<file path="config.mk">
export PLATFORM = asap7
export DESIGN_NAME = pixel_stream_generator
export DESIGN_NICKNAME = d
export VERILOG_FILES = /design/src/rtl/pixel_stream_generator.sv
export SDC_FILE = /design/constraint.sdc
export NUM_CORES = 1
export LEC_CHECK = 0
export BUFFER_PORTS_ARGS = -buffer_cell BUFx2_ASAP7_75t_R
export CAP_MARGIN = 20
export CORE_MARGIN = 1
export CORE_UTILIZATION = 28
export CORNER = TC
export CTS_BUF_LIST = BUFx8_ASAP7_75t_R
export DETAILED_ROUTE_END_ITERATION = 10
export GPL_ROUTABILITY_DRIVEN = 1
export PLACE_DENSITY = 0.56
export SLEW_MARGIN = 20
export SYNTH_ARGS = -nofsm -noshare
export SYNTH_HDL_FRONTEND = slang
export SYNTH_SLANG_ARGS = --single-unit
</file>
<file path="constraint.sdc">
# times in ps, capacitances in fF
create_clock -name SYS_CLK_I -period 1140 [get_ports SYS_CLK_I]
set_input_delay 171 -clock SYS_CLK_I [delete_from_list [all_inputs] [get_ports SYS_CLK_I]]
set_output_delay 171 -clock SYS_CLK_I [all_outputs]
set_load 5 [all_outputs]
</file>
<file path="src/rtl/pixel_stream_generator.sv">
// -----------------------------------------------------------------------------
// pixel_stream_generator
//
// Synthesisable RGB test-pattern source for bring-up of the video pipeline.
// Produces the DATA_VALID / RED / GREEN / BLUE stream consumed by the gamma,
// Bayer and colour-space IPs, line by line, with programmable inter-line
// (H_BLANK) and inter-frame (V_BLANK) idle gaps.
//
// Ports:
//   SYS_CLK_I      system clock, rising edge
//   RESET_I        asynchronous active-high reset
//   ENABLE_I       run request, sampled in IDLE and at frame end only
//   H_RES_I        active pixels per line
//   V_RES_I        active lines per frame
//   H_BLANK_I      idle cycles after each line (0 = back-to-back lines)
//   V_BLANK_I      idle cycles after the last line of a frame
//   PATTERN_SEL_I  0 colour bars, 1 ramp, 2 checker, 3 moving diagonal
//   DATA_VALID_O   pixel valid
//   RED_O/GREEN_O/BLUE_O  pixel components (hold while not valid)
//   EOL_O          last pixel of each line
//   EOF_O          last pixel of each frame
//
// Optional build macro PIXEL_STREAM_GENERATOR_SYNC_OUT_EN adds:
//   H_SYNC_O       1-cycle pulse the cycle after each EOL_O
//   V_SYNC_O       1-cycle pulse the cycle after each EOF_O
//   H_ACTIVE_O     equal to DATA_VALID_O
//   V_ACTIVE_O     high from first to last pixel of a frame, incl. line gaps
// -----------------------------------------------------------------------------
module pixel_stream_generator #(
   parameter int G_DATA_WIDTH = 8,
   parameter int G_HRES_WIDTH = 11,
   parameter int G_VRES_WIDTH = 11
) (
   input  logic                    SYS_CLK_I,
   input  logic                    RESET_I,
   input  logic                    ENABLE_I,
   input  logic [G_HRES_WIDTH-1:0] H_RES_I,
   input  logic [G_VRES_WIDTH-1:0] V_RES_I,
   input  logic [G_HRES_WIDTH-1:0] H_BLANK_I,
   input  logic [G_VRES_WIDTH-1:0] V_BLANK_I,
   input  logic [1:0]              PATTERN_SEL_I,
   output logic                    DATA_VALID_O,
   output logic [G_DATA_WIDTH-1:0] RED_O,
   output logic [G_DATA_WIDTH-1:0] GREEN_O,
   output logic [G_DATA_WIDTH-1:0] BLUE_O,
   output logic                    EOL_O,
   output logic                    EOF_O
`ifdef PIXEL_STREAM_GENERATOR_SYNC_OUT_EN
   ,
   output logic                    H_SYNC_O,
   output logic                    V_SYNC_O,
   output logic                    H_ACTIVE_O,
   output logic                    V_ACTIVE_O
`endif
);

   typedef enum logic [1:0] {
      S_IDLE   = 2'd0,
      S_ACTIVE = 2'd1,
      S_HBLANK = 2'd2,
      S_VBLANK = 2'd3
   } state_t;

   localparam logic [G_HRES_WIDTH-1:0] H_ZERO = {G_HRES_WIDTH{1'b0}};
   localparam logic [G_HRES_WIDTH-1:0] H_ONE  = {{(G_HRES_WIDTH-1){1'b0}}, 1'b1};
   localparam logic [G_VRES_WIDTH-1:0] V_ZERO = {G_VRES_WIDTH{1'b0}};
   localparam logic [G_VRES_WIDTH-1:0] V_ONE  = {{(G_VRES_WIDTH-1){1'b0}}, 1'b1};
   localparam logic [G_DATA_WIDTH-1:0] D_ZERO = {G_DATA_WIDTH{1'b0}};
   localparam logic [G_DATA_WIDTH-1:0] D_ONE  = {{(G_DATA_WIDTH-1){1'b0}}, 1'b1};
   localparam logic [G_DATA_WIDTH-1:0] D_MAX  = {G_DATA_WIDTH{1'b1}};

   // Horizontal count reduced modulo 2^G_DATA_WIDTH (zero-extended first so
   // any ratio of counter width to data width is legal).
   function automatic logic [G_DATA_WIDTH-1:0] h_mod(input logic [G_HRES_WIDTH-1:0] val);
      logic [G_HRES_WIDTH+G_DATA_WIDTH-1:0] ext;
      ext = {{G_DATA_WIDTH{1'b0}}, val};
      return ext[G_DATA_WIDTH-1:0];
   endfunction

   // Vertical count reduced modulo 2^G_DATA_WIDTH.
   function automatic logic [G_DATA_WIDTH-1:0] v_mod(input logic [G_VRES_WIDTH-1:0] val);
      logic [G_VRES_WIDTH+G_DATA_WIDTH-1:0] ext;
      ext = {{G_DATA_WIDTH{1'b0}}, val};
      return ext[G_DATA_WIDTH-1:0];
   endfunction

   // Bar colour for index 0..7 (white, yellow, cyan, green, magenta, red,
   // blue, black). Each component is simply an inverted bit of the index.
   function automatic logic [3*G_DATA_WIDTH-1:0] bar_rgb(input logic [2:0] idx);
      logic [G_DATA_WIDTH-1:0] r;
      logic [G_DATA_WIDTH-1:0] g;
      logic [G_DATA_WIDTH-1:0] b;
      r = idx[1] ? D_ZERO : D_MAX;
      g = idx[2] ? D_ZERO : D_MAX;
      b = idx[0] ? D_ZERO : D_MAX;
      return {r, g, b};
   endfunction

   state_t                  state_r;
   state_t                  state_s;
   logic [G_HRES_WIDTH-1:0] x_r, x_s;
   logic [G_VRES_WIDTH-1:0] y_r, y_s;
   logic [G_HRES_WIDTH-1:0] hcnt_r, hcnt_s;
   logic [G_VRES_WIDTH-1:0] vcnt_r, vcnt_s;
   logic [G_HRES_WIDTH-1:0] bar_cnt_r, bar_cnt_s;
   logic [2:0]              bar_idx_r, bar_idx_s;
   logic [G_DATA_WIDTH-1:0] frame_r;

   // Configuration captured at frame start
   logic [G_HRES_WIDTH-1:0] hres_r;
   logic [G_VRES_WIDTH-1:0] vres_r;
   logic [G_HRES_WIDTH-1:0] hblank_r;
   logic [G_VRES_WIDTH-1:0] vblank_r;
   logic [1:0]              pat_r;
   logic [G_HRES_WIDTH-1:0] bw_r;
   logic [G_HRES_WIDTH-1:0] bw_in_s;

   logic start_ok_s;
   logic last_px_s;
   logic last_ln_s;
   logic latch_s;
   logic frame_inc_s;
   logic frame_end_s;
   logic emit_s;

   logic [G_DATA_WIDTH-1:0] red_s;
   logic [G_DATA_WIDTH-1:0] green_s;
   logic [G_DATA_WIDTH-1:0] blue_s;

   assign start_ok_s = ENABLE_I && (H_RES_I != H_ZERO) && (V_RES_I != V_ZERO);
   assign last_px_s  = (x_r == hres_r - H_ONE);
   assign last_ln_s  = (y_r == vres_r - V_ONE);

   // Bar width from the requested line length; narrow lines use width 1.
   always_comb begin
      bw_in_s = H_RES_I >> 3;
      if (bw_in_s == H_ZERO) begin
         bw_in_s = H_ONE;
      end else begin
         bw_in_s = H_RES_I >> 3;
      end
   end

   // Next-state and counter logic for the raster FSM.
   always_comb begin
      state_s     = state_r;
      x_s         = x_r;
      y_s         = y_r;
      hcnt_s      = hcnt_r;
      vcnt_s      = vcnt_r;
      bar_cnt_s   = bar_cnt_r;
      bar_idx_s   = bar_idx_r;
      latch_s     = 1'b0;
      frame_inc_s = 1'b0;
      frame_end_s = 1'b0;
      emit_s      = 1'b0;

      case (state_r)
         S_IDLE: begin
            if (start_ok_s) begin
               latch_s = 1'b1;
               state_s = S_ACTIVE;
            end else begin
               state_s = S_IDLE;
            end
         end

         S_ACTIVE: begin
            emit_s = 1'b1;
            if (last_px_s) begin
               x_s       = H_ZERO;
               bar_cnt_s = H_ZERO;
               bar_idx_s = 3'd0;
               if (last_ln_s) begin
                  // The last line's trailing H_BLANK is absorbed by V_BLANK.
                  y_s = V_ZERO;
                  if (vblank_r == V_ZERO) begin
                     frame_end_s = 1'b1;
                  end else begin
                     state_s = S_VBLANK;
                     vcnt_s  = V_ZERO;
                  end
               end else begin
                  y_s = y_r + V_ONE;
                  if (hblank_r == H_ZERO) begin
                     state_s = S_ACTIVE;
                  end else begin
                     state_s = S_HBLANK;
                     hcnt_s  = H_ZERO;
                  end
               end
            end else begin
               x_s = x_r + H_ONE;
               // Bar index steps every bw_r pixels and sticks at black.
               if (bar_cnt_r == bw_r - H_ONE) begin
                  bar_cnt_s = H_ZERO;
                  if (bar_idx_r != 3'd7) begin
                     bar_idx_s = bar_idx_r + 3'd1;
                  end else begin
                     bar_idx_s = 3'd7;
                  end
               end else begin
                  bar_cnt_s = bar_cnt_r + H_ONE;
               end
            end
         end

         S_HBLANK: begin
            if (hcnt_r == hblank_r - H_ONE) begin
               state_s = S_ACTIVE;
            end else begin
               hcnt_s = hcnt_r + H_ONE;
            end
         end

         S_VBLANK: begin
            if (vcnt_r == vblank_r - V_ONE) begin
               frame_end_s = 1'b1;
            end else begin
               vcnt_s = vcnt_r + V_ONE;
            end
         end

         default: begin
            state_s = S_IDLE;
         end
      endcase

      // Frame boundary: either chain straight into the next frame with fresh
      // configuration, or park in IDLE.
      if (frame_end_s) begin
         if (start_ok_s) begin
            latch_s     = 1'b1;
            frame_inc_s = 1'b1;
            state_s     = S_ACTIVE;
         end else begin
            state_s = S_IDLE;
         end
      end else begin
         frame_inc_s = 1'b0;
      end
   end

   // FSM state and raster counters.
   always_ff @(posedge SYS_CLK_I or posedge RESET_I) begin
      if (RESET_I) begin
         state_r   <= S_IDLE;
         x_r       <= H_ZERO;
         y_r       <= V_ZERO;
         hcnt_r    <= H_ZERO;
         vcnt_r    <= V_ZERO;
         bar_cnt_r <= H_ZERO;
         bar_idx_r <= 3'd0;
      end else begin
         state_r   <= state_s;
         x_r       <= x_s;
         y_r       <= y_s;
         hcnt_r    <= hcnt_s;
         vcnt_r    <= vcnt_s;
         bar_cnt_r <= bar_cnt_s;
         bar_idx_r <= bar_idx_s;
      end
   end

   // Configuration capture at frame start and frame counter.
   always_ff @(posedge SYS_CLK_I or posedge RESET_I) begin
      if (RESET_I) begin
         hres_r   <= H_ZERO;
         vres_r   <= V_ZERO;
         hblank_r <= H_ZERO;
         vblank_r <= V_ZERO;
         pat_r    <= 2'd0;
         bw_r     <= H_ONE;
         frame_r  <= D_ZERO;
      end else begin
         if (latch_s) begin
            hres_r   <= H_RES_I;
            vres_r   <= V_RES_I;
            hblank_r <= H_BLANK_I;
            vblank_r <= V_BLANK_I;
            pat_r    <= PATTERN_SEL_I;
            bw_r     <= bw_in_s;
         end else begin
            hres_r   <= hres_r;
            vres_r   <= vres_r;
            hblank_r <= hblank_r;
            vblank_r <= vblank_r;
            pat_r    <= pat_r;
            bw_r     <= bw_r;
         end
         if (frame_inc_s) begin
            frame_r <= frame_r + D_ONE;
         end else begin
            frame_r <= frame_r;
         end
      end
   end

   // Pixel value for the current raster position.
   always_comb begin
      red_s   = D_ZERO;
      green_s = D_ZERO;
      blue_s  = D_ZERO;
      case (pat_r)
         2'd0: begin
            {red_s, green_s, blue_s} = bar_rgb(bar_idx_r);
         end
         2'd1: begin
            red_s   = h_mod(x_r);
            green_s = h_mod(x_r);
            blue_s  = h_mod(x_r);
         end
         2'd2: begin
            if (x_r[3] ^ y_r[3]) begin
               red_s   = D_MAX;
               green_s = D_MAX;
               blue_s  = D_MAX;
            end else begin
               red_s   = D_ZERO;
               green_s = D_ZERO;
               blue_s  = D_ZERO;
            end
         end
         2'd3: begin
            red_s   = h_mod(x_r) + v_mod(y_r) + frame_r;
            green_s = h_mod(x_r);
            blue_s  = v_mod(y_r);
         end
         default: begin
            red_s   = D_ZERO;
            green_s = D_ZERO;
            blue_s  = D_ZERO;
         end
      endcase
   end

   // Registered pixel outputs; colour holds between valid cycles.
   always_ff @(posedge SYS_CLK_I or posedge RESET_I) begin
      if (RESET_I) begin
         DATA_VALID_O <= 1'b0;
         RED_O        <= D_ZERO;
         GREEN_O      <= D_ZERO;
         BLUE_O       <= D_ZERO;
         EOL_O        <= 1'b0;
         EOF_O        <= 1'b0;
      end else begin
         if (emit_s) begin
            DATA_VALID_O <= 1'b1;
            RED_O        <= red_s;
            GREEN_O      <= green_s;
            BLUE_O       <= blue_s;
            EOL_O        <= last_px_s;
            EOF_O        <= last_px_s && last_ln_s;
         end else begin
            DATA_VALID_O <= 1'b0;
            RED_O        <= RED_O;
            GREEN_O      <= GREEN_O;
            BLUE_O       <= BLUE_O;
            EOL_O        <= 1'b0;
            EOF_O        <= 1'b0;
         end
      end
   end

`ifdef PIXEL_STREAM_GENERATOR_SYNC_OUT_EN
   // Sync and active-window flags derived from the pixel stream.
   always_ff @(posedge SYS_CLK_I or posedge RESET_I) begin
      if (RESET_I) begin
         H_SYNC_O   <= 1'b0;
         V_SYNC_O   <= 1'b0;
         H_ACTIVE_O <= 1'b0;
         V_ACTIVE_O <= 1'b0;
      end else begin
         H_SYNC_O   <= EOL_O;
         V_SYNC_O   <= EOF_O;
         H_ACTIVE_O <= emit_s;
         V_ACTIVE_O <= (state_r == S_ACTIVE) || (state_r == S_HBLANK);
      end
   end
`endif

endmodule

</file>
======== Word-level counts from Yosys, hierarchy flattened ========
Cells that the tools add are included.
word-level totals
  bits in registers ....................... 152
  bits in latches ......................... 0
  bits in writable memories ............... 0
  bits in read-only memories .............. 0
  input bits .............................. 49
  output and inout bits ................... 27
  logic and storage cells ................. 124
  memories kept ........................... 0
operators by class
  $add $sub $neg .......................... 14
  $mul .................................... 0
  div/mod/pow operators ................... 0
  magnitude comparators ................... 0
  eq/ne operators ......................... 22
  shift operators ......................... 0
  muxes and demuxes ....................... 47
  bitwise logic cells ..................... 1
  reductions and logical operators ........ 20
operators with widths
  cell                                                  number
  2-to-1 mux 11 bit                                     12
  case mux 8 bit (4 select lines)                       2
  adder 11 x 1 -> 11 bit (second input constant)        5
  equality test 11 bit                                  5
  subtractor 11 x 1 -> 11 bit (second input constant)   5
  case mux 11 bit (2 select lines)                      2
  2-to-1 mux 8 bit                                      5
  logical NOT 11 bit                                    3
  case mux 8 bit (3 select lines)                       1
  nonzero test 11 bit                                   2
  adder 8 bit                                           2
  2-to-1 mux 1 bit                                      14
  inequality test 2 bit (second input constant)         7
  2-to-1 mux 2 bit                                      6
  AND reduction 5 bit                                   2
  2-to-1 mux 3 bit                                      3
  inequality test 3 bit (second input constant)         3
  adder 8 x 1 -> 8 bit (second input constant)          1
  equality test 2 bit (second input constant)           4
  case mux 2 bit (3 select lines)                       1
  nonzero test 2 bit                                    3
  equality test 2 x 1 -> 1 bit (second input constant)  2
  logical NOT 2 bit                                     2
  inequality test 4 bit (second input constant)         1
  8 further kinds                                       11

======== Depth between registers and ports, before layout ========
Gate-level depths: netlist (run 1).
  depth in word-level cells ............... 7
  gate-level depth with buffers ........... 12
  mapped depth without buffers ............ 11

======== Worst setup path before layout (run 1) ========
No wires, ideal clock.
  kind .................................... input -> register
  start ................................... input port H_RES_I[9]
  end ..................................... register hres_r[10]
  setup time .............................. 18.9 ps
  arrival ................................. 468.7 ps
  required time ........................... 1,121.1 ps
  slack ................................... 652.5 ps
  stages .................................. 10
  path buffers ............................ 3
  cells stage by stage .................... OR4x1 -> OR5x1 -> OR4x1 -> AND3x1 -> BUFx2 -> NAND2x1 -> BUFx2 -> BUFx2 -> OR3x1 -> OA21x2
on the way
  longest elaborated chain between the ends .. 7
ends and longest elaborated chain
  element                              RTL line  RTL
  start, declared                      37        input logic [G_HRES_WIDTH-1:0] H_RES_I,
  nonzero test 11 bit (*)              130       assign start_ok_s = ENABLE_I && (H_RES_I != H_ZERO) && (V_RES_I != V_ZERO);
  logical AND 1 bit (*) (2 in series)  130
  2-to-1 mux 1 bit                     160       if (start_ok_s) begin
  2-to-1 mux 1 bit                     158       case (state_r)
  2-to-1 mux 1 bit                     232       if (start_ok_s) begin
  2-to-1 mux 1 bit (*)                 231       if (frame_end_s) begin
  end signal, assigned                 284       hres_r <= hres_r;
  end, declared                        110       logic [G_HRES_WIDTH-1:0] hres_r;
Mark *: on every way between the ends. The rest lies on a longest branch, timed or not.
A chain may end at the register's enable or synchronous reset.

======== Worst setup path after layout (run 1) ========
  start ................................... register state_r[0]
  end ..................................... register hblank_r[5]
on the way
  longest elaborated chain between the ends .. 4
ends and longest elaborated chain
  element                 RTL line  RTL
  start, declared         99        state_t state_r;
  start signal, assigned  255       state_r <= state_s;
  logical NOT 2 bit       158
  2-to-1 mux 1 bit        158
  2-to-1 mux 1 bit        232
  2-to-1 mux 1 bit (*)    231
  end signal, assigned    286       hblank_r <= hblank_r;
  end, declared           112       logic [G_HRES_WIDTH-1:0] hblank_r;
Marks and branches as above.

==> impl_metrics.csv, run 1 <==
group,metric,value,unit
run,max_cap_viol_count,0,
critical_path,end_kind,"register",
cts,h-tree-depth,4,
cells_and_area,final_cell_mix,"INVx1, DFFASRHQNx1, TIEHIx1",
pwr,leakage,106.9,nW
cts,ctsHoldBuffers,0,
cts,clock-sinks,142,
place,post-dp-hpwl,2.319,mm
sta,final_max_slew_viol_count,0,
cells_and_area,nFillCells,2302,
floorplanning,initial_core_util,28.27,%
cts,clock-root-buffer,"BUFx8",
floorplanning,core_area,491.4,um^2
place,io_buffers,75,
route,drtIter0Drc,223,
cts,clk_pin_slew,19,ps
route,wl_per_cell,2.215,um
global_routing,grt_overflow,0,
outcome,status,"finished, final reports clean",
cells_and_area,layout-drive-gt1-share,29.88,%
synthesis,ys_warn_count,1,
sta,fin_setup_tns,0,ps
cts,cts_made_buffers,17,
cts,clock_latency,68,ps
sta,finalClockSkew,6.310,ps
floorplanning,rows,82,
pwr,power.density,5253,mW/mm^2
floorplanning,pin_count,76,
route,drc,0,
global_routing,grt_pass1_wl,4.664,mm
route,top_layer_used,"M5",
route,wirelength,3.039,mm
synthesis,syn_avg_cell_area,0.1383,um^2
cells_and_area,area_delta_synth_final,13.02,%
synthesis,synth_cells,1004,
sta,relSlewSlack,29.70,%
worst_hold_path,min_from,"vcnt_r[8]",
sta,fin_crit_sh,61.75,%
sta,worstMarginPinSlew,225.0,ps
cts,clock_path_buffers,2,
critical_path,required,1199,ps
synthesis,ys_seq_area_share,38.76,%
critical_path,start_kind,"register",
sta,rsz0062_at_grt,"no",
sta,fmax,1421,MHz
global_routing,grtUsageTotal,6.290,%
route,wl_m3,1.434,mm
route,wl_m2,1.282,mm
sta,min_period,703.9,ps
route,drtAntennaViolNets,0,
floorplanning,die_y,24.27,um
global_routing,grt_pass1_vias,8627,
floorplanning,fp.dieArea,589.1,um^2
cells_and_area,layout.nets,1254,
pwr,irDropWorstVdd,1.227,mV
synthesis,synth-main-ff-cell,"DFFASRHQNx1",
sta,hold_viol,0,
synthesis,synth_cell_types,44,
global_routing,grt_max_degree,74,
synthesis,synth_area,138.9,um^2
cells_and_area,antennaDiodeCount,0,
critical_path,crit_type,"reg2reg",
floorplanning,chipWidth,24.27,um
synthesis,ys_ff_latch,142,
worst_hold_path,hp-class,"reg2reg",
synthesis,synthArstFlopShare,100.0,%
route,wl_m4,257,um
cells_and_area,utilization,31.94,%
critical_path,arrival,763,ps
cells_and_area,final_common_cell,"INVx1",
critical_path,cp_max_fo,48,
route,num_vias,9711,
critical_path,critPathLaunch,"state_r[0]",
cts,cts_resized,0,
critical_path,reg2reg_from,"state_r[0]",
cts,cts_setup_buffers,0,
route,drt_pass1_iterations,4,
route,vias_per_cell,7.078,
place,finalWeightedCongestion,0.5609,
sta,setup_viol,0,
cts,cts_tree,"built",
[path summary, 6_finish.rpt]
path                                to  slack, ps  cells after the start
max                        hblank_r[5]        436                      9
min reg2reg                  vcnt_r[8]         65                      1
min in group asynchronous  hblank_r[4]        126                      2
max in group asynchronous    BLUE_O[4]        798                      5
min                          vcnt_r[8]         65                      1
max reg2reg                hblank_r[5]        436                      9
[synthesized netlist by cell type (2+ instances only)]
library cell	count	area share (%)
AOI211x1	3	0.38
BUFx2	37	1.9
OAI22x1	3	0.31
AOI21x1	18	1.5
OA211x2	19	1.6
OR2x2	10	0.63
NAND2x1	39	2.5
NOR3x1	8	0.92
AO21x1	34	2.1
XNOR2x2	49	5.7
DFFASRHQNx1	142	39
AND5x1	15	1.3
XOR2x2	39	4.5
MAJx2	4	0.38
BUFx6f	10	1.0
OAI21x1	37	3.1
AOI221x1	2	0.29
AND5x2	3	0.63
AND2x2	38	2.4
OR4x1	18	1.3
OA22x2	5	0.52
AO22x1	3	0.28
OA21x2	71	5.2
BUFx3	4	0.25
NAND3x1	2	0.23
OR3x1	97	6.1
AND3x1	49	3.1
AO221x1	2	0.21
INVx1	152	4.8
AO32x1	19	1.6
AO31x2	2	0.34
AND4x1	23	1.7
FAx1	10	1.5
NOR2x1	22	1.4
OR5x1	6	0.50
[registers in the layout, indices dropped and copies added (netlist names)]
name          cells
bar_cnt_r        11
hblank_r         11
hcnt_r           11
hres_r           11
vblank_r         11
vcnt_r           11
vres_r           11
x_r              11
y_r              11
BLUE_O            8
GREEN_O           8
RED_O             8
frame_r           8
bar_idx_r         3
pat_r             2
state_r           2
DATA_VALID_O      1
EOF_O             1
EOL_O             1
bw_r              1
[logic make-up (layout without fill, tap and decap cells)]
kind of cell	Yosys count	count (layout)	share of synthesized area, %
AO/OA/AOI/OAI	223	223	18.17
buffers and inverters	203	266	8.031
adder cells (fa/ha/maj)	14	14	1.848
AND/OR/NAND/NOR	332	332	22.87
other	1	142	0.03149
flip-flops	142	142	38.76
XOR/XNOR	89	89	10.29
[final cells by class]
type	instances	area [um^2]	share of cell area, %
multi-input cells	658	73.86	47.06
clock buffers	18	3.149	2.006
inverters	152	6.692	4.263
well taps	164	4.782	3.047
clock inverters	14	1.954	1.245
flip-flops and latches	142	53.83	34.29
repair buffers	82	6.488	4.133
tie cells	142	6.211	3.957
[power breakdown]
group | internal (W) | switching [W] | leakage (nW)
clock network | 0.0000601 | 0.0000645 | 5.88
logic | 0.000213 | 0.000202 | 76.8
registers | 0.000204 | 0.0000804 | 24.3
total | 0.000477 | 0.000347 | 107
[through the flow]
step | instance area, um^2 | setup WS [ps] | hold slack (ps) | power (W) | std cells
after floorplan | 145.1 | 428.8 | 60.82 | 0.0006561 | 1145
after global placement | 151.3 | 456.4 | 64.51 | 0.0006982 | 1338
after detailed placement | 151.3 | 449.2 | 65.36 | 0.0007030 | 1338
after CTS | 156.4 | 443.6 | 64.87 | 0.0008269 | 1370
after global routing | 157.0 | 400.7 | 67.43 | 0.0008581 | 1372
final | 157.0 | 436.1 | 64.52 | 0.0008246 | 1372
[routing by layer]
layer / global-route usage, % / vias to the layer above
M7: 0 / -
M1: - / 3666
M3: 11.91 / 490
M2: 15.48 / 5503
M5: 1.375 / 0
M4: 2.074 / 52
M6: 0 / 0
[worst max-delay path, cell delays in order (launching register included)]
cell         delay, ps
DFFASRHQNx1         88
INVx1               24
NAND2x1             95
INVx1              116
AND5x2              74
AOI211x1            17
BUFx3               62
NOR2x1              90
BUFx3               64
OA21x2              39
(Power assumes the default switching activity.)
==> run 2: changes to the inputs <==
ABC_AREA = 1   (was unset)
clock period = 700 ps   (was 1140 ps; I/O delays follow)
==> impl_metrics.csv, run 2 <==
group,metric,value,unit
place,io_buffers,75,
sta,hold_viol,0,
worst_hold_path,min_from,"RED_O[4]",
floorplanning,fp.dieArea,692.8,um^2
sta,fmax,1834,MHz
cells_and_area,seqCellArea,53.83,um^2
critical_path,crit_type,"reg2reg",
synthesis,synth_area,165.6,um^2
cts,clk_pin_slew,16,ps
sta,rsz0062_at_grt,"no",
global_routing,grt_pass1_wl,5.262,mm
route,drc,0,
critical_path,reg2reg_from,"vblank_r[0]",
floorplanning,core_area,582.6,um^2
synthesis,synth_top_area_share,32.50,%
cells_and_area,final_common_cell,"INVx1",
place,post-dp-hpwl,2.559,mm
pwr,irDropWorstVdd,1.176,mV
sta,relSlewSlack,31.59,%
critical_path,start_kind,"register",
cts,clock-root-buffer,"BUFx8",
place,finalWeightedCongestion,0.5519,
synthesis,ys_warn_count,1,
sta,final_max_slew_viol_count,0,
cts,clock-sinks,142,
run,max_cap_viol_count,0,
worst_hold_path,hp-class,"reg2reg",
synthesis,synth_common_cells,"INVx1, NAND2x1, DFFASRHQNx1",
critical_path,reg2reg_slack,155,ps
route,drtAntennaViolNets,0,
critical_path,end_kind,"register",
cells_and_area,multi_input_area,98.27,um^2
cts,clock_path_buffers,2,
floorplanning,die_y,26.32,um
route,wirelength,3.322,mm
route,wl_per_cell,2.065,um
critical_path,rr_worst_depth,14,
critical_path,r2r-end,"hblank_r[4]",
floorplanning,initial_core_util,28.43,%
cells_and_area,antennaDiodeCount,0,
sta,fin_setup_tns,0,ps
pwr,leakage,153.4,nW
worst_hold_path,whs_path_depth,1,
synthesis,yosys-top-cells-area,"DFFASRHQNx1, OAI21x1, NAND3x1",
route,drt_pass1_iterations,4,
global_routing,grtUsageTotal,5.940,%
synthesis,synth_cell_types,39,
cts,cts_tree,"built",
synthesis,synthArstFlopShare,100.0,%
synthesis,synth-main-ff-cell,"DFFASRHQNx1",
floorplanning,pin_count,76,
critical_path,arrival,603,ps
route,drtIter0Drc,115,
cts,cts_resized,0,
cells_and_area,layout.nets,1478,
global_routing,grt_pass1_vias,9919,
outcome,status,"finished, final reports clean",
critical_path,critPathLaunch,"vblank_r[0]",
sta,setup_viol,0,
route,num_vias,10790,
synthesis,synth_cells,1224,
cts,ctsHoldBuffers,0,
sta,fin_crit_sh,77.89,%
synthesis,synth_most_common_cell,"INVx1",
synthesis,synth_area_leader_cell,"DFFASRHQNx1",
sta,min_period,545.2,ps
global_routing,grt_max_degree,63,
cells_and_area,nFillCells,2739,
global_routing,grt_overflow,0,
synthesis,syn_avg_cell_area,0.1353,um^2
route,vias_per_cell,6.703,
critical_path,cp_max_fo,16,
floorplanning,rows,89,
pwr,p_total,0.0003694,W
cts,clock_latency,67,ps
floorplanning,chipWidth,26.32,um
sta,worst_hold_slack,57.10,ps
cts,h-tree-depth,4,
pwr,power.density,2020,mW/mm^2
critical_path,required,758,ps
cells_and_area,layout-drive-gt1-share,22.01,%
cts,cts_made_buffers,17,
synthesis,ys_ff_latch,142,
synthesis,ys_seq_area_share,32.50,%
sta,finalClockSkew,5.123,ps
cells_and_area,area_delta_synth_final,10.44,%
sta,worstMarginPinSlew,218.9,ps
cells_and_area,final_cell_mix,"INVx1, NAND2x1, DFFASRHQNx1, TIEHIx1, OAI21x1",
critical_path,cp-endpoint,"hblank_r[4]",
cts,cts_setup_buffers,0,
==> run 2: cell types whose count changed in the layout (fill, tap and decap cells not counted), moves of 24 or more <==
cell     change
AOI21x1     +27
AOI22x1     +24
INVx1       +36
NAND2x1    +110
NAND2x2     +24
NAND3x1     +86
NOR2x1      +59
OA21x2      -29
OAI21x1     +85
OR3x1       -87
XNOR2x2     -37
XOR2x2      +32
==> run 2: logic make-up after synthesis <==
family | count (synthesis) | share of synthesized area (%)
AO/OA/AOI/OAI | 274 | 18.90
flip-flops | 142 | 32.50
XOR/XNOR | 83 | 8.036
AND/OR/NAND/NOR | 472 | 31.16
adder cells (fa/ha/maj) | 10 | 1.232
other | 1 | 0.02641
buffers and inverters | 242 | 8.151
==> run 2: where the power goes <==
group,switching (W),total [W],leakage [nW],internal [W]
clock,0.0000955,0.000198,5.64,0.000102
sequential,0.000000167,0.000147,22.1,0.000147
combinational,0.0000197,0.0000248,126,0.00000500
total,0.000115,0.000369,153,0.000254
==> run 2: how the worst min path moves through the flow <==
stage / to / slack (ps)
2_1_floorplan: GREEN_O[0] / 56
3_3_place_gp: GREEN_O[0] / 58
3_5_place_dp: RED_O[3] / 58
4_1_cts: hblank_r[1] / 56
5_1_grt: hblank_r[1] / 56
6_report: RED_O[4] / 57
==> run 2: metrics by stage <==
stage / std cells / util, % / cell area, um^2 / setup slack (ps)
final: 1609 / 31.40 / 182.9 / 154.8
after global routing: 1609 / 31.40 / 182.9 / 129.3
after CTS: 1609 / 31.40 / 182.9 / 153.6
after detailed placement: 1578 / 30.66 / 178.6 / 155.5
after global placement: 1578 / 30.66 / 178.6 / 162.2
after floorplan: 1365 / - / 171.8 / 54.80
==> run 2: layer usage <==
metal	wire [um]	part of all wire, %	track usage, %
M2	1494	45	15.08
M3	1531	46	10.91
M4	222	6.7	1.799
M5	74	2.2	1.347
M6	0	0	0
M7	0	0	0
==> run 2: layout make-up <==
cell class / count / share of cell area (%)
inverters: 189 / 4.559
clock buffers: 20 / 1.913
clock inverters: 11 / 0.4463
well taps: 178 / 2.837
multi-input cells: 839 / 53.72
tie cells: 142 / 3.395
repair buffers: 88 / 3.706
flip-flops and latches: 142 / 29.43
==> run 2: worst max-delay path: stages (launching register included) <==
cell and delay (ps):
DFFASRHQNx1 87, NAND2x1 40, NOR2x1 39, NAND3x1 43, AO21x1 34, NOR2x1 21
INVx1 15, OAI21x1 14, OAI21x1 12, NOR2x1 18, AOI21x1 17, OAI21x1 74
BUFx3 68, NAND3x1 32, NAND2x2 12
==> run 3: changes to the inputs <==
PLACE_DENSITY = 0.58   (was 0.56)
clock period = 490 ps   (was 700 ps; I/O delays follow)
==> impl_metrics.csv, run 3 (same netlist as run 2, synthesis figures left out) <==
group,metric,value,unit
outcome,status,"finished, final reports clean",
route,drt_pass1_iterations,4,
cts,clock_path_buffers,2,
cts,clock_latency,66,ps
cts,ctsHoldBuffers,0,
critical_path,critical_path_buf_inv_count,1,
critical_path,critPathLaunch,"vres_r[1]",
cells_and_area,area_delta_synth_final,11.67,%
route,wl_m3,1.578,mm
critical_path,critPathSlowestCell,"DFFASRHQNx1",
sta,fmax,2114,MHz
floorplanning,initial_core_util,28.43,%
route,wl_m2,1.450,mm
cells_and_area,final_cell_count_no_fill,1634,
global_routing,grt_pass1_wl,5.251,mm
critical_path,end_kind,"register",
cts,clock-sinks,142,
global_routing,grt_overflow,0,
sta,relSlewSlack,50.63,%
sta,final_max_slew_viol_count,0,
critical_path,arrival,520,ps
sta,worstMarginPinSlew,158.0,ps
global_routing,grt_pass1_vias,9984,
floorplanning,fp.dieArea,692.8,um^2
place,post-dp-hpwl,2.596,mm
cts,cts_tree,"built",
critical_path,required,537,ps
critical_path,crit_chain,"NAND2x1 > NOR2x1 > NAND3x1 > NOR3x1 > XOR2x2 > NOR2x1 > NAND2x1 > NOR2x2 > AOI21x1 > BUFx6f > OAI21x1 > NAND2x2",
cts,h-tree-depth,4,
cts,clk_pin_slew,17,ps
place,dp.cells,1604,
critical_path,reg2reg_slack,17,ps
critical_path,crit_type,"reg2reg",
cells_and_area,final_cell_mix,"INVx1, NAND2x1, DFFASRHQNx1, TIEHIx1, OAI21x1",
sta,rsz0062_at_grt,"no",
place,finalWeightedCongestion,0.5616,
sta,setup_viol,0,
cells_and_area,layout-drive-gt1-share,23.15,%
floorplanning,core_area,582.6,um^2
sta,fin_crit_sh,96.52,%
place,io_buffers,75,
cells_and_area,antennaDiodeCount,0,
cells_and_area,final_common_cell,"INVx1",
pwr,irDropWorstVdd,1.313,mV
critical_path,critPathTopFamily,"simple AND/OR/NAND/NOR gates",
critical_path,start_kind,"register",
floorplanning,rows,89,
cts,cts_made_buffers,17,
sta,layout_setup_ws,17.05,ps
cells_and_area,layout.nets,1504,
route,drc,0,
sta,hold_viol,0,
global_routing,grt_max_degree,48,
global_routing,grtUsageTotal,5.922,%
route,wl_per_cell,2.028,um
floorplanning,die_y,26.32,um
route,wl_m4,246,um
route,num_vias,10900,
cells_and_area,utilization,31.75,%
route,vias_per_cell,6.669,
route,drtIter0Drc,201,
floorplanning,pin_count,76,
critical_path,slowest_delay,74,ps
critical_path,reg2reg_from,"vres_r[1]",
cts,cts_resized,0,
sta,min_period,472.9,ps
route,drtAntennaViolNets,0,
cts,clock-root-buffer,"BUFx8",
floorplanning,chipWidth,26.32,um
pwr,power.density,2737,mW/mm^2
cts,cts_setup_buffers,0,
critical_path,cp_max_fo,35,
run,max_cap_viol_count,0,
pwr,leakage,158.5,nW
route,wirelength,3.313,mm
sta,fin_setup_tns,0,ps
sta,finalClockSkew,5.316,ps
place,place_ws,22.69,ps
worst_hold_path,hp-class,"in2async",
-- run 3: worst reg2reg max path: cells and delay by family, from the launching register on --
kind / cells / stage delay [ps]
AOI/OAI and AO/OA: 2 / 64
DFF: 1 / 74
buffers and inverters: 1 / 39
xor gates and xnor gates: 1 / 44
and+or+nand+nor: 8 / 234
-- run 3: final cells by class --
class / instances / area (um^2)
clock buffer: 18 / 3.149
clock inverter: 12 / 0.6998
fill: 2721 / 397.7
inverter: 189 / 8.340
multi-input combinational: 839 / 98.27
sequential: 142 / 53.83
tap: 178 / 5.190
tie: 142 / 6.211
timing repair buffer: 114 / 9.287
-- run 3: worst paths after layout --
path,cells past startpoint,endpoint
setup / recovery,12,vblank_r[1]
hold / removal,2,EOF_O
setup reg to reg,12,vblank_r[1]
hold reg to reg,1,RED_O[6]
max in group asynchronous,3,BLUE_O[6]
min in group SYS_CLK_I,3,hblank_r[1]
-- run 3: layer usage --
layer / GRT usage [%] / up-vias / part of all wire (%)
M2: 14.78 / 6183 / 44
M7: 0 / - / 0
M3: 11.28 / 444 / 48
M5: 1.019 / 0 / 1.2
M1: - / 4222 / -
M6: 0 / 0 / 0
M4: 1.854 / 48 / 7.4
-- run 3: per-stage QoR --
step / hold WS [ps] / power, W / area, um^2
finish: 25.22 / 0.0005062 / 185.0
global route: 22.11 / 0.0005242 / 185.0
CTS: 24.28 / 0.0005115 / 185.0
detailed placement: 58.80 / 0.0002520 / 181.1
global placement: 58.27 / 0.0002519 / 181.1
floorplan: 56.04 / 0.0002383 / 171.8
-- run 3: power breakdown --
part	internal (W)	total [W]	leakage [nW]	switching [W]
sequential	0.000210	0.000210	22.1	0.000000256
clock	0.000130	0.000260	4.91	0.000130
combinational	0.00000773	0.0000362	131	0.0000284
